<file path="config.mk">
export PLATFORM = ihp-sg13g2
export DESIGN_NAME = knn_query_scheduler
export DESIGN_NICKNAME = d
export VERILOG_FILES = /design/src/rtl/knn_pkg.sv /design/src/rtl/knn_lane_seq.sv /design/src/rtl/knn_query_scheduler.sv
export SDC_FILE = /design/constraint.sdc
export NUM_CORES = 1
export LEC_CHECK = 0
export BUFFER_PORTS_ARGS = -buffer_cell sg13g2_buf_2
export CORE_ASPECT_RATIO = 0.5
export CORE_MARGIN = 25
export CORE_UTILIZATION = 50
export DETAILED_ROUTE_END_ITERATION = 10
export HOLD_SLACK_MARGIN = 0.15
export PLACE_DENSITY = 0.77
export SETUP_SLACK_MARGIN = 0.2
export SLEW_MARGIN = 20
export SYNTH_ARGS = -nofsm -noshare
export SYNTH_HDL_FRONTEND = slang
export SYNTH_SLANG_ARGS = --single-unit
</file>
<file path="constraint.sdc">
create_clock -name clk -period 3.3 [get_ports clk]
set_input_delay 0.33 -clock clk [delete_from_list [all_inputs] [get_ports clk]]
set_output_delay 0.33 -clock clk [all_outputs]
set_load 0.05 [all_outputs]
</file>
<file path="src/rtl/knn_pkg.sv">
// Shared types and constants for the dual-lane KNN query scheduler.
// Pulled in by knn_lane_seq and knn_query_scheduler via import knn_pkg::*.
package knn_pkg;

    localparam int COORD_W = 8;
    localparam int CLASS_W = 2;
    localparam int DIST_W  = 18;

    localparam logic KMODE_K3 = 1'b0;
    localparam logic KMODE_K5 = 1'b1;

    typedef logic [2:0] top_state_t;
    typedef logic [1:0] lane_state_t;

    localparam top_state_t ST_IDLE      = 3'd0;
    localparam top_state_t ST_CLEAR     = 3'd1;
    localparam top_state_t ST_SCAN      = 3'd2;
    localparam top_state_t ST_WAIT_VOTE = 3'd3;
    localparam top_state_t ST_RESULT    = 3'd4;

    localparam lane_state_t L_FETCH = 2'd0;
    localparam lane_state_t L_RUN   = 2'd1;
    localparam lane_state_t L_DONE  = 2'd2;

endpackage

</file>
<file path="src/rtl/knn_lane_seq.sv">
// Per-lane fetch/run/done sequencer: walks ROM addresses BASE, BASE+2, ... below NUM_POINTS.
// Optional per-lane done watchdog when KNN_WATCHDOG_EN is defined.
module knn_lane_seq
    import knn_pkg::*;
#(
    parameter int NUM_POINTS      = 64,
    parameter int ADDR_W          = 8,
    parameter int BASE            = 0,
    parameter int WATCHDOG_CYCLES = 1023
) (
    input  logic              clk,
    input  logic              rst,
    input  logic              load_i,
    input  logic              abort_i,
    input  logic              done_i,
    output logic [ADDR_W-1:0] addr_o,
    output logic              start_o,
    output logic              sort_valid_o,
    output logic              lane_done_o,
    output logic              wd_trip_o
);

    lane_state_t       state_q, state_d;
    logic [ADDR_W-1:0] addr_q, addr_d;
    logic              start_q;
    logic [ADDR_W:0]   addr_step;

    // One extra bit so the end-of-scan compare holds even when NUM_POINTS == 2**ADDR_W.
    assign addr_step = {1'b0, addr_q} + (ADDR_W+1)'(2);

    always_comb begin
        state_d = state_q;
        addr_d  = addr_q;
        if (load_i) begin
            state_d = L_FETCH;
            addr_d  = ADDR_W'(BASE);
        end else if (abort_i) begin
            state_d = L_DONE;
        end else begin
            case (state_q)
                L_FETCH: state_d = L_RUN;
                L_RUN: begin
                    if (done_i) begin
                        if (addr_step < (ADDR_W+1)'(NUM_POINTS)) begin
                            state_d = L_FETCH;
                            addr_d  = addr_step[ADDR_W-1:0];
                        end else begin
                            state_d = L_DONE;
                        end
                    end
                end
                default: state_d = state_q;
            endcase
        end
    end

    always_ff @(posedge clk) begin
        if (rst) begin
            state_q <= L_DONE;
            addr_q  <= '0;
            start_q <= 1'b0;
        end else begin
            state_q <= state_d;
            addr_q  <= addr_d;
            start_q <= (state_d == L_RUN) && (state_q != L_RUN);
        end
    end

    assign addr_o       = addr_q;
    assign start_o      = start_q;
    assign sort_valid_o = (state_q == L_RUN) && done_i && !abort_i;
    assign lane_done_o  = (state_q == L_DONE);

`ifdef KNN_WATCHDOG_EN
    localparam int WD_W = $clog2(WATCHDOG_CYCLES + 1);

    logic [WD_W-1:0] wd_q;

    // Cleared outside L_RUN, so every new start begins a fresh count.
    always_ff @(posedge clk) begin
        if (rst || state_q != L_RUN) begin
            wd_q <= '0;
        end else if (wd_q != WD_W'(WATCHDOG_CYCLES)) begin
            wd_q <= wd_q + 1'b1;
        end
    end

    assign wd_trip_o = (state_q == L_RUN) && !done_i && (wd_q == WD_W'(WATCHDOG_CYCLES - 1));
`else
    // Watchdog compiled out: the lane waits for done indefinitely.
    assign wd_trip_o = (WATCHDOG_CYCLES < 0);
`endif

endmodule

</file>
<file path="src/rtl/knn_query_scheduler.sv">
// Query scheduler for the dual-lane KNN datapath: accept, scan both lanes, await vote, return result.
// KNN_WATCHDOG_EN enables the per-lane done watchdog (inside knn_lane_seq) that aborts with res_err.
module knn_query_scheduler
    import knn_pkg::*;
#(
    parameter int NUM_POINTS      = 64,
    parameter int ADDR_W          = 8,
    parameter int CYC_W           = 16,
    parameter int WATCHDOG_CYCLES = 1023
) (
    input  logic               clk,
    input  logic               rst,
    input  logic               q_valid,
    output logic               q_ready,
    input  logic [COORD_W-1:0] q_x,
    input  logic [COORD_W-1:0] q_y,
    input  logic               q_mode,
    output logic [COORD_W-1:0] x_in,
    output logic [COORD_W-1:0] y_in,
    output logic               mode,
    output logic [ADDR_W-1:0]  even_addr,
    output logic [ADDR_W-1:0]  odd_addr,
    output logic               start_even,
    output logic               start_odd,
    input  logic               done_even,
    input  logic               done_odd,
    output logic               sort_valid_even,
    output logic               sort_valid_odd,
    output logic               sort_clear,
    input  logic               vote_done,
    input  logic [CLASS_W-1:0] vote_class,
    output logic               res_valid,
    input  logic               res_ready,
    output logic [CLASS_W-1:0] res_class,
    output logic [CYC_W-1:0]   res_cycles,
    output logic               res_err,
    output logic               busy
);

    top_state_t         state_q, state_d;
    logic [COORD_W-1:0] x_q, y_q;
    logic               mode_q;
    logic [CYC_W-1:0]   cnt_q, cnt_d;
    logic [CLASS_W-1:0] cls_q, cls_d;
    logic [CYC_W-1:0]   rcyc_q, rcyc_d;
    logic               err_q, err_d;

    logic accept, abort;
    logic lane_done_even, lane_done_odd;
    logic trip_even, trip_odd;

    assign accept = (state_q == ST_IDLE) && q_valid;
    assign abort  = (state_q == ST_SCAN) && (trip_even || trip_odd);

    knn_lane_seq #(
        .NUM_POINTS      (NUM_POINTS),
        .ADDR_W          (ADDR_W),
        .BASE            (0),
        .WATCHDOG_CYCLES (WATCHDOG_CYCLES)
    ) u_lane_even (
        .clk          (clk),
        .rst          (rst),
        .load_i       (accept),
        .abort_i      (abort),
        .done_i       (done_even),
        .addr_o       (even_addr),
        .start_o      (start_even),
        .sort_valid_o (sort_valid_even),
        .lane_done_o  (lane_done_even),
        .wd_trip_o    (trip_even)
    );

    knn_lane_seq #(
        .NUM_POINTS      (NUM_POINTS),
        .ADDR_W          (ADDR_W),
        .BASE            (1),
        .WATCHDOG_CYCLES (WATCHDOG_CYCLES)
    ) u_lane_odd (
        .clk          (clk),
        .rst          (rst),
        .load_i       (accept),
        .abort_i      (abort),
        .done_i       (done_odd),
        .addr_o       (odd_addr),
        .start_o      (start_odd),
        .sort_valid_o (sort_valid_odd),
        .lane_done_o  (lane_done_odd),
        .wd_trip_o    (trip_odd)
    );

    always_comb begin
        state_d = state_q;
        cnt_d   = cnt_q;
        cls_d   = cls_q;
        rcyc_d  = rcyc_q;
        err_d   = err_q;

        // Latency counts CLEAR through WAIT_VOTE and sticks at all-ones.
        if ((state_q == ST_CLEAR || state_q == ST_SCAN || state_q == ST_WAIT_VOTE) && cnt_q != '1) begin
            cnt_d = cnt_q + 1'b1;
        end

        case (state_q)
            ST_IDLE: begin
                if (q_valid) begin
                    state_d = ST_CLEAR;
                    cnt_d   = '0;
                end
            end
            ST_CLEAR: state_d = ST_SCAN;
            ST_SCAN: begin
                if (abort) begin
                    state_d = ST_RESULT;
                    cls_d   = '0;
                    rcyc_d  = cnt_q;
                    err_d   = 1'b1;
                end else if (lane_done_even && lane_done_odd) begin
                    state_d = ST_WAIT_VOTE;
                end
            end
            ST_WAIT_VOTE: begin
                if (vote_done) begin
                    state_d = ST_RESULT;
                    cls_d   = vote_class;
                    rcyc_d  = cnt_q;
                    err_d   = 1'b0;
                end
            end
            ST_RESULT: begin
                if (res_ready) state_d = ST_IDLE;
            end
            default: state_d = ST_IDLE;
        endcase
    end

    always_ff @(posedge clk) begin
        if (rst) begin
            state_q <= ST_IDLE;
            x_q     <= '0;
            y_q     <= '0;
            mode_q  <= 1'b0;
            cnt_q   <= '0;
            cls_q   <= '0;
            rcyc_q  <= '0;
            err_q   <= 1'b0;
        end else begin
            state_q <= state_d;
            cnt_q   <= cnt_d;
            cls_q   <= cls_d;
            rcyc_q  <= rcyc_d;
            err_q   <= err_d;
            if (accept) begin
                x_q    <= q_x;
                y_q    <= q_y;
                mode_q <= q_mode;
            end
        end
    end

    assign q_ready    = (state_q == ST_IDLE);
    assign busy       = (state_q != ST_IDLE);
    assign sort_clear = (state_q == ST_CLEAR);
    assign res_valid  = (state_q == ST_RESULT);
    assign res_class  = cls_q;
    assign res_cycles = rcyc_q;
    assign res_err    = err_q;
    assign x_in       = x_q;
    assign y_in       = y_q;
    assign mode       = mode_q;

endmodule

</file>
==> results_dict.tcl, run 1 <==
set metrics [dict create \
    critPathMaxFanout 8 \
    period_share_pct 43.7 \
    synthCells 353 \
    multi_input_area_um2 2260 \
    postCtsSetupBuffers 0 \
    hpwl_mm 9.27 \
    fin_util_pct 69.4 \
    skew_ns 0.00754 \
    dp_cells 509 \
    io_pins 86 \
    post_synth_main_area_contributors "dfrbpq_1, nand2_1, a21oi_1, nor2_1, xor2_1" \
    core_region_area_um2 11800 \
    root_buffer "buf_8" \
    cts_max_path_buffers 2 \
    ys_ff_latch 75 \
    slew_headroom_pct 86.3 \
    grt_usage_pct 6.18 \
    yosysTopAreaCellShare_pct 59.8 \
    nWellTaps 0 \
    gp_congestion 0.512 \
    wirelength_mm 11.5 \
    grt_start_max_net_pins 17 \
    tightest_slew_ns 0.343 \
    leakagePower_nw 271 \
    syn_area_um2 6150 \
    dpl_cell_area_um2 7410 \
    antenna_cells 0 \
    p_per_area_nw_per_um2 299 \
    start_util_pct 52.1 \
    path_class "flip-flop to flip-flop" \
    violations "fanout limit" \
    hold_buffers 0 \
    grt.overflow.total 0 \
    antenna_found_initial 0 \
    yosys.area.top_type "dfrbpq_1" \
    htreeDepth 4 \
    hold_slack_ns 0.205 \
    viasPerCell 4.98 \
    first_pass_iters 4 \
    fin_crit_ns 1.44 \
    num_rows 20 \
    insertion_delay_ns 0.30 \
    status "complete, but fails checks" \
    postLayoutCellArea_um2 8190 \
    syn2layout_area_growth_pct 33.3 \
    cts_tree "done" \
    die_h_um 128 \
    fin_cells 531 \
    cts_resized 0 \
    drt_iter0_drc 132 \
    num_vias 2647 \
    clock-sinks 75 \
    crit_required_ns 3.47 \
    cp-start-kind "flip-flop" \
    antenna_left 0 \
    die_area_um2 26500 \
    synth_cell_types 27 \
    hp-class "input port to flip-flop" \
    avgSynthCellArea_um2 17.4 \
    ff_latch_area_um2 3670 \
    drive_gt1_share_pct 19.8 \
    wire_per_inst_um 21.7 \
    grt_pass1_vias 2824 \
    drc_errors 0 \
    seq_area_frac_synth_pct 59.8 \
    synth_ff_type "dfrbpq_1" \
    drv_fanout 1 \
    arrival_ns 1.61 \
    die_w_um 207 \
    fill_cells 584 \
    finalSetupViolations 0 \
    yosysMostFrequentCell "nand2_1" \
    numCtsBuffers 17 \
    peakVddDrop_v 0.00894 \
    fin_tns_setup_ns 0 \
    yosysWarnings 1 \
    rsz0062_at_grt "no" \
    fmax_mhz 693 \
    drv_cap 0 \
    clk_pin_slew_ns 0.03 \
    drv_slew 0 \
    hold_viol 0 \
    layout.nets 554 \
    grt_pass1_wl_mm 18.1 \
    critPathCaptureType "flip-flop" \
    synth_common_cells "nand2_1, dfrbpq_1, a21oi_1" \
    portBuffers 83 \
]
## routing by layer
metal	GRT usage [%]	share of wire [%]	up-vias	wire (um)
Metal3	9.32	40	25	4640
Metal2	16.2	59	1112	6760
Metal1	-	-	1510	-
Metal5	0	0	-	0
Metal4	0.121	1.1	0	126
## cells in the final DEF, fill, tap and decap left out
master    synthesis  layout
nor3_2            2       2
and3_1            5       5
or3_1             2       2
buf_16            0      16
buf_8             0       1
xor2_1           12      12
nor4_1            2       2
nand2b_1          5       5
nor2_2            1       1
dfrbpq_1         75      75
xnor2_1           6       6
buf_1            12      18
inv_1             7      12
a21oi_1          50      50
nor2b_1           3       3
nor3_1            8       8
nand3_1          12      12
nand3b_1          1       1
buf_2             8      83
tiehi             1      75
and4_2            2       2
nor2_1           27      27
nand4_1           7       7
and4_1            3       3
o21ai_1           7       7
nand2_1          78      78
tielo             1       2
or2_1             3       3
and2_1           13      13
## cells by family (layout without fill, tap and decap cells)
kind of cell / after synthesis / after routing / share of synthesized area (%)
flops: 75 / 75 / 59.8
xor+xnor: 18 / 18 / 4.25
compound gates: 57 / 57 / 8.41
other cells: 2 / 77 / 0.236
simple gates: 174 / 174 / 24.1
buf+inv: 27 / 130 / 3.22
## worst max-delay path, cell delays in order (launching register included)
cell	delay, ns
dfrbpq_1	0.23
nor3_2	0.15
nand2_1	0.20
nand2b_1	0.15
buf_1	0.14
buf_1	0.18
buf_1	0.19
nor3_1	0.08
## per-stage QoR
stage               setup WS (ns)  power, mW
CTS                          1.86       2.47
floorplan                    1.98       1.39
finish                       1.86       2.45
detailed placement           1.85       1.44
global placement             1.91       1.43
global route                 1.69       2.53
## flip-flops by register name (all words and copies together), names as in the netlist
name	count
u_lane_even.state_q	2
res_class	2
state_q	3
res_cycles	16
cnt_q	16
mode	1
y_in	8
u_lane_even.addr_o	7
x_in	8
u_lane_odd.addr_o	8
u_lane_odd.start_o	1
u_lane_odd.state_q	2
u_lane_even.start_o	1
## final timing paths
kind	cells after the start	end	startpoint	slack [ns]
setup reg to reg	7	cnt_q[5]$_SDFF_PP0_	state_q[1]$_SDFFE_PP0P_	1.86
hold reg to reg	1	u_lane_odd.start_o$_SDFF_PP0_	u_lane_odd.state_q[0]$_SDFF_PP0_	0.28
hold / removal	3	res_class[0]$_SDFFE_PP0P_	vote_class[0]	0.20
setup / recovery	7	cnt_q[5]$_SDFF_PP0_	state_q[1]$_SDFFE_PP0P_	1.86
## power breakdown
group | total (mW) | internal, mW | switching (mW)
clock network | 1.02 | 0.729 | 0.291
logic | 0.150 | 0.0422 | 0.108
registers | 1.28 | 1.26 | 0.0122
total | 2.45 | 2.04 | 0.411
## layout make-up
type / count / share of cell area, %
Tie cell: 77 / 6.82
Multi-Input combinational cell: 249 / 27.6
Timing Repair Buffer: 101 / 10.8
Clock buffer: 17 / 9.15
Clock inverter: 5 / 0.332
Sequential cell: 75 / 44.9
Inverter: 7 / 0.465
Note: power is estimated with default switching activity, not from simulation.
==> run 2, diff against run 1 <==
Settings changed: CORE_UTILIZATION 50 to 49, PLACE_DENSITY 0.77 to 0.78.
Clock period 3.3 ns to 1.3 ns, I/O delays scaled along.
==> run 2 against run 1 <==
The run still ends with fanout limit unresolved. Via count rose by 11%. Clock power rose to 2.5 times the previous value. Non-clock buffer count is 48 higher. Worst setup slack got worse by 1.7 ns. Critical path type unchanged. Largest cell class unchanged. Largest power group unchanged.
==> results_dict.tcl, run 2 (synthesis results as in run 1) <==
set metrics [dict create \
    status "complete, but fails checks" \
    violations "fanout limit" \
    drv_slew 0 \
    drc_errors 0 \
    period_share_pct 84.1 \
    die_w_um 208 \
    drv_fanout 1 \
    num_vias 2941 \
    numCtsBuffers 17 \
    finalSetupViolations 0 \
    cts_max_path_buffers 2 \
    cp_cell_sequence "and4_2 > nand3_1 > o21ai_1 > buf_2 > or3_1 > a21oi_1" \
    drt-metal2-wl_mm 7.42 \
    gp_congestion 0.516 \
    dp_worst_setup_slack_ns 0.180 \
    total_power_mw 6.32 \
    peakVddDrop_v 0.00648 \
    clock-sinks 75 \
    path_class "flip-flop to flip-flop" \
    path_buf_inv 1 \
    grt_start_max_net_pins 17 \
    hpwl_mm 9.65 \
    slew_headroom_pct 89.2 \
    wl_metal4_um 135 \
    final_common_cell "buf_2" \
    layout_common_cells "buf_2, tiehi, nand2_1, dfrbpq_1, a21oi_1" \
    arrival_ns 1.26 \
    clk_pin_slew_ns 0.03 \
    layout.nets 602 \
    hold_viol 0 \
    dpl_cell_area_um2 7610 \
    num_rows 20 \
    grt_pass1_vias 3020 \
    root_buffer "buf_8" \
    cts_tree "done" \
    fill_cells 536 \
    cp_top_family "simple AND/OR/NAND/NOR gates" \
    postLayoutCellArea_um2 8960 \
    drive_gt1_share_pct 26.9 \
    insertion_delay_ns 0.29 \
    syn2layout_area_growth_pct 45.8 \
    skew_ns 0.00794 \
    core_region_area_um2 11900 \
    fin_crit_ns 1.09 \
    dp_cells 517 \
    die_area_um2 26900 \
    crit_required_ns 1.47 \
    fin_cells 579 \
    finalWorstSetupSlack_ns 0.207 \
    hp-class "input port to flip-flop" \
    crit_slowest_cell "dfrbpq_1" \
    antenna_found_initial 0 \
    tightest_slew_ns 0.272 \
    rsz0062_at_grt "yes" \
    portBuffers 83 \
    viasPerCell 5.08 \
    leakagePower_nw 250 \
    grt.overflow.total 0 \
    wirelength_mm 12.8 \
    first_pass_iters 4 \
    critPathCaptureType "flip-flop" \
    wl_metal3_mm 5.22 \
    start_util_pct 51.5 \
    antenna_left 0 \
    critPathMaxFanout 7 \
    htreeDepth 4 \
    nWellTaps 0 \
    grt_pass1_wl_mm 19.2 \
    wire_per_inst_um 22.1 \
    fmax_mhz 915 \
    ff_latch_area_um2 3690 \
    io_pins 86 \
    drt_iter0_drc 146 \
    antenna_cells 0 \
    die_h_um 129 \
    multi_input_area_um2 2370 \
    fin_tns_setup_ns 0 \
    grt_usage_pct 6.41 \
    drv_cap 0 \
    cp-start-kind "flip-flop" \
    cp_slowest_stage_delay_ns 0.23 \
    p_per_area_nw_per_um2 705 \
]
-- run 2: tightest hold or removal path, cell delays in order --
cell	delay, ns
buf_2	0.06
nand2_1	0.05
nor2_2	0.06
nor3_1	0.10
-- run 2: final cells by class --
type / instances / share of cell area (%)
clock buffer: 17 / 8.36
sequential: 75 / 41.2
multi-input combinational: 249 / 26.4
timing repair buffer: 149 / 17.0
clock inverter: 5 / 0.304
inverter: 7 / 0.425
tie: 77 / 6.24
-- run 2: repair_timing --
action	in CTS	in global routing
pin swaps	0	10
hold buffers	24	0
endpoints found under the hold margin	23	0
resized for setup	5	20
setup buffers	0	16
gates cloned	0	0
setup endpoints to repair	11	60
-- run 2: path summary, 6_finish.rpt --
kind                                                    startpoint  cells past startpoint                            endpoint  slack (ns)
worst min-delay path                                     done_even                      4   u_lane_even.state_q[0]$_SDFF_PP0_        0.19
worst min register to register  u_lane_even.addr_o[7]$_SDFFE_PP0P_                      1  u_lane_even.addr_o[7]$_SDFFE_PP0P_        0.28
worst max register to register                 cnt_q[9]$_SDFF_PP0_                      6                 cnt_q[3]$_SDFF_PP0_        0.21
worst max-delay path                           cnt_q[9]$_SDFF_PP0_                      6                 cnt_q[3]$_SDFF_PP0_        0.21
-- run 2: where the power goes --
group / switching, mW / internal, mW
registers: 0.0338 / 3.21
logic: 0.303 / 0.179
clock network: 0.738 / 1.85
-- run 2: layer usage --
layer,GRT usage (%),up-vias,share of wire [%]
Metal1,-,1604,-
Metal5,0,-,0
Metal3,9.81,33,41
Metal2,16.7,1304,58
Metal4,0,0,1.1
-- run 2: per-stage QoR --
stage	utilization (%)	hold WS, ns
2_1_floorplan	-	0.233
3_3_place_gp	63.7	0.272
3_5_place_dp	63.7	0.276
4_1_cts	73.6	0.166
5_1_grt	75.1	0.188
6_report	75.1	0.188
==> run 3, diff against run 2 <==
Settings changed: ABC_AREA from default to 1, CORE_UTILIZATION 49 to 48, PLACE_DENSITY 0.78 to 0.77.
Clock period 1.3 ns to 0.9 ns, I/O delays scaled along.
==> run 3 against run 2 <==
The run now fails in global routing (5_1_grt). Area after synthesis decreased by 1.4%. Synthesized cell count increased by 5.9%.
==> results_dict.tcl, run 3 <==
set metrics [dict create \
    root_buffer "buf_8" \
    grt_start_max_net_pins 17 \
    ys_ff_latch 75 \
    post_synth_main_area_contributors "dfrbpq_1, a21oi_1, o21ai_1, inv_1, nor2_1" \
    yosysTopAreaCellShare_pct 60.6 \
    gp_congestion 0.509 \
    hpwl_mm 10.2 \
    synth_cell_types 24 \
    die_w_um 209 \
    first-error "[ERROR DPL-0038] Utilization greater than 100%, impossible to legalize" \
    worstEpCategory "sequential cell input" \
    synthCells 374 \
    yosysWarnings 1 \
    seq_area_frac_synth_pct 60.6 \
    num_rows 20 \
    avgSynthCellArea_um2 16.2 \
    portBuffers 83 \
    synth_ff_type "dfrbpq_1" \
    htreeDepth 4 \
    dp_cells 616 \
    die_h_um 129 \
    clock-sinks 75 \
    yosys.area.top_type "dfrbpq_1" \
    start_util_pct 50.6 \
    yosysMostFrequentCell "dfrbpq_1" \
    syn_area_um2 6060 \
    worst_endpoint "cnt_q[13]$_SDFF_PP0_/D" \
    status "stopped before the end" \
    io_pins 86 \
    synth_common_cells "dfrbpq_1, inv_1, a21oi_1" \
    cts_max_path_buffers 2 \
    stop_stage "global routing (5_1_grt)" \
    numCtsBuffers 17 \
]
==> run 3: changes by cell type after synthesis, moves of 4 or more <==
cell and delta:
and2_1 -9, buf_2 -4, inv_1 +61, nand2_1 -60, nand4_1 -6, nor2_1 +11
nor2b_1 +9, nor3_1 +18, o21ai_1 +34, xnor2_1 -6, xor2_1 -11
==> run 3: metrics by stage <==
| step | area [um^2] | util (%) | setup slack [ns] | TNS, ns |
|---|---|---|---|---|
| detailed placement | 8170 | 68.2 | -0.321 | -7.92 |
| floorplan | 6760 | - | -0.171 | -6.11 |
| CTS | 11400 | 95.3 | -0.260 | -7.23 |
| global placement | 8160 | 68.2 | -0.196 | -4.52 |
==> run 3: kinds of logic after synthesis <==
group	synth area share, %
DFF	60.6
other	0.240
and+or+nand+nor	16.3
buffers and inverters	8.62
AOI/OAI and AO/OA	13.9
xor gates and xnor gates	0.240
==> run 3: what timing repair did <==
item                       CTS
hold buffers                22
setup endpoints to repair  133
setup buffers               34
hold endpoints to repair    27
pin swaps                   27
gates resized for setup    279
==> run 4, diff against run 3 <==
Settings changed: CORE_ASPECT_RATIO 0.5 to default, CORE_UTILIZATION 48 to 35, HOLD_SLACK_MARGIN 0.15 to default, PLACE_DENSITY 0.77 to default, PLACE_DENSITY_LB_ADDON from default to 0.15, SETUP_SLACK_MARGIN 0.2 to default.
Clock period 0.9 ns to 1.2 ns, I/O delays scaled along.
==> run 4 against run 3 <==
Synthesized cell count unchanged. The flow now finishes, with violations (fanout limit). Area after synthesis unchanged.
==> results_dict.tcl, run 4 <==
set metrics [dict create \
    antenna_left 0 \
    layout_common_cells "buf_2, tiehi, inv_1, dfrbpq_1, a21oi_1" \
    grt_usage_pct 4.96 \
    synthCells 374 \
    dpl_cell_area_um2 7570 \
    postLayoutCellArea_um2 8490 \
    crit_required_ns 1.42 \
    arrival_ns 1.39 \
    path_class "flip-flop to flip-flop" \
    hpwl_mm 9.24 \
    grt_start_max_net_pins 17 \
    drv_cap 0 \
    fill_cells 1008 \
    drt_iter0_drc 60 \
    ys_ff_latch 75 \
    fin_crit_ns 1.17 \
    synth_cell_types 24 \
    yosysMostFrequentCell "dfrbpq_1" \
    rsz0062_at_grt "yes" \
    root_buffer "buf_4" \
    antenna_found_initial 0 \
    cp-start-kind "flip-flop" \
    critPathMaxFanout 7 \
    post_synth_main_area_contributors "dfrbpq_1, a21oi_1, o21ai_1, inv_1, nor2_1" \
    core_region_area_um2 16800 \
    wire_per_inst_um 19.8 \
    yosysWarnings 1 \
    grt_pass1_wl_mm 18.4 \
    grt.overflow.total 0 \
    p_per_area_nw_per_um2 820 \
    status "complete, but fails checks" \
    die_h_um 182 \
    seq_area_frac_synth_pct 60.6 \
    tightest_slew_ns 0.194 \
    syn2layout_area_growth_pct 40.1 \
    drc_errors 0 \
    crit_top_cell "nand3_1" \
    num_rows 34 \
    violations "fanout limit" \
    skew_ns 0.0103 \
    syn_area_um2 6060 \
    leakagePower_nw 562 \
    avgSynthCellArea_um2 16.2 \
    synth_common_cells "dfrbpq_1, inv_1, a21oi_1" \
    drv_fanout 1 \
    antenna_cells 0 \
    wirelength_mm 11.9 \
    clock-sinks 75 \
    die_area_um2 33000 \
    synth_ff_type "dfrbpq_1" \
    yosysTopAreaCellShare_pct 60.6 \
    drive_gt1_share_pct 21.7 \
    cp_slowest_stage_delay_ns 0.19 \
    viasPerCell 4.69 \
    layout.nets 626 \
    hold_slack_ns 0.0361 \
    portBuffers 83 \
    fmax_mhz 854 \
    first_pass_iters 4 \
    cts_tree "done" \
    cp_cell_sequence "nand3_1 > buf_1 > nor2_2 > nand3_1 > nand4_1 > nor3_2 > buf_8 > nand3_1 > a21oi_1" \
    nWellTaps 0 \
    fin_tns_setup_ns 0 \
    htreeDepth 4 \
    cts_max_path_buffers 2 \
    finalSetupViolations 0 \
    yosys.area.top_type "dfrbpq_1" \
    insertion_delay_ns 0.34 \
    hp-class "input port to flip-flop" \
    critPathCaptureType "flip-flop" \
    die_w_um 182 \
    gp_congestion 0.536 \
    hold_viol 0 \
    num_vias 2830 \
    final_common_cell "buf_2" \
    clk_pin_slew_ns 0.03 \
    total_power_mw 6.96 \
    period_share_pct 97.6 \
    peakVddDrop_v 0.00581 \
    crit_slowest_cell "dfrbpq_2" \
    grt_pass1_vias 2989 \
    drv_slew 0 \
    numCtsBuffers 17 \
    slew_headroom_pct 92.3 \
    start_util_pct 36.0 \
    io_pins 86 \
]
[run 4: timing repair]
item / CTS / global route
setup buffers: 0 / 7
endpoints found under the hold margin: 24 / 1
endpoints found under the setup margin: 0 / 31
gates resized for setup: 0 / 22
hold buffers: 20 / 1
[run 4: worst paths after layout]
path	end	cells past startpoint	startpoint	slack, ns
worst max-delay path	cnt_q[13]$_SDFF_PP0_	9	cnt_q[3]$_SDFF_PP0_	0.03
worst min-delay path	state_q[0]$_SDFFE_PP0P_	3	vote_done	0.04
worst max register to register	cnt_q[13]$_SDFF_PP0_	9	cnt_q[3]$_SDFF_PP0_	0.03
worst min register to register	u_lane_even.start_o$_SDFF_PP0_	1	u_lane_even.state_q[1]$_SDFF_PP1_	0.25
[run 4: layer usage]
| metal | global-route usage (%) | part of all wire (%) | wire [um] |
|---|---|---|---|
| Metal4 | 0 | 0.64 | 77 |
| Metal5 | 0 | 0 | 0 |
| Metal3 | 8.24 | 44 | 5200 |
| Metal2 | 12.0 | 56 | 6660 |
[run 4: through the flow]
step | setup slack, ns | util (%) | instances
2_1_floorplan | 0.0205 | - | 449
3_3_place_gp | 0.0475 | 45.0 | 553
3_5_place_dp | 0.0255 | 45.0 | 553
4_1_cts | 0.0174 | 49.4 | 595
5_1_grt | -0.0380 | 50.4 | 603
6_report | 0.0290 | 50.4 | 603
[run 4: final cells by class]
cell class / instances / area, um^2 / area share [%]
repair buffers: 150 / 1530 / 18.0
tie cells: 77 / 559 / 6.58
flip-flops and latches: 75 / 3680 / 43.3
clock buffers: 17 / 392 / 4.62
clock inverters: 5 / 27.2 / 0.321
inverters: 69 / 377 / 4.45
multi-input cells: 210 / 1920 / 22.7
[run 4: cells by family (layout without fill, tap and decap cells)]
| kind of cell | Yosys count | after routing | share of synthesized area, % |
|---|---|---|---|
| XOR/XNOR | 1 | 1 | 0.240 |
| AND/OR/NAND/NOR | 117 | 117 | 16.3 |
| AO/OA/AOI/OAI | 92 | 92 | 13.9 |
| flip-flops | 75 | 75 | 60.6 |
| other | 2 | 77 | 0.240 |
| buffers and inverters | 87 | 241 | 8.62 |
[run 4: report_power, final]
part / total (mW) / switching [mW] / internal [mW]
Clock: 1.68 / 0.663 / 1.02
Combinational: 1.43 / 0.961 / 0.466
Sequential: 3.85 / 0.0882 / 3.76
[run 4: worst max-delay path: cells and delay by family, from the launching register on]
family,cells,cell delay [ns]
and+or+nand+nor,6,0.58
AOI/OAI and AO/OA,1,0.07
DFF,1,0.19
buffers and inverters,2,0.21
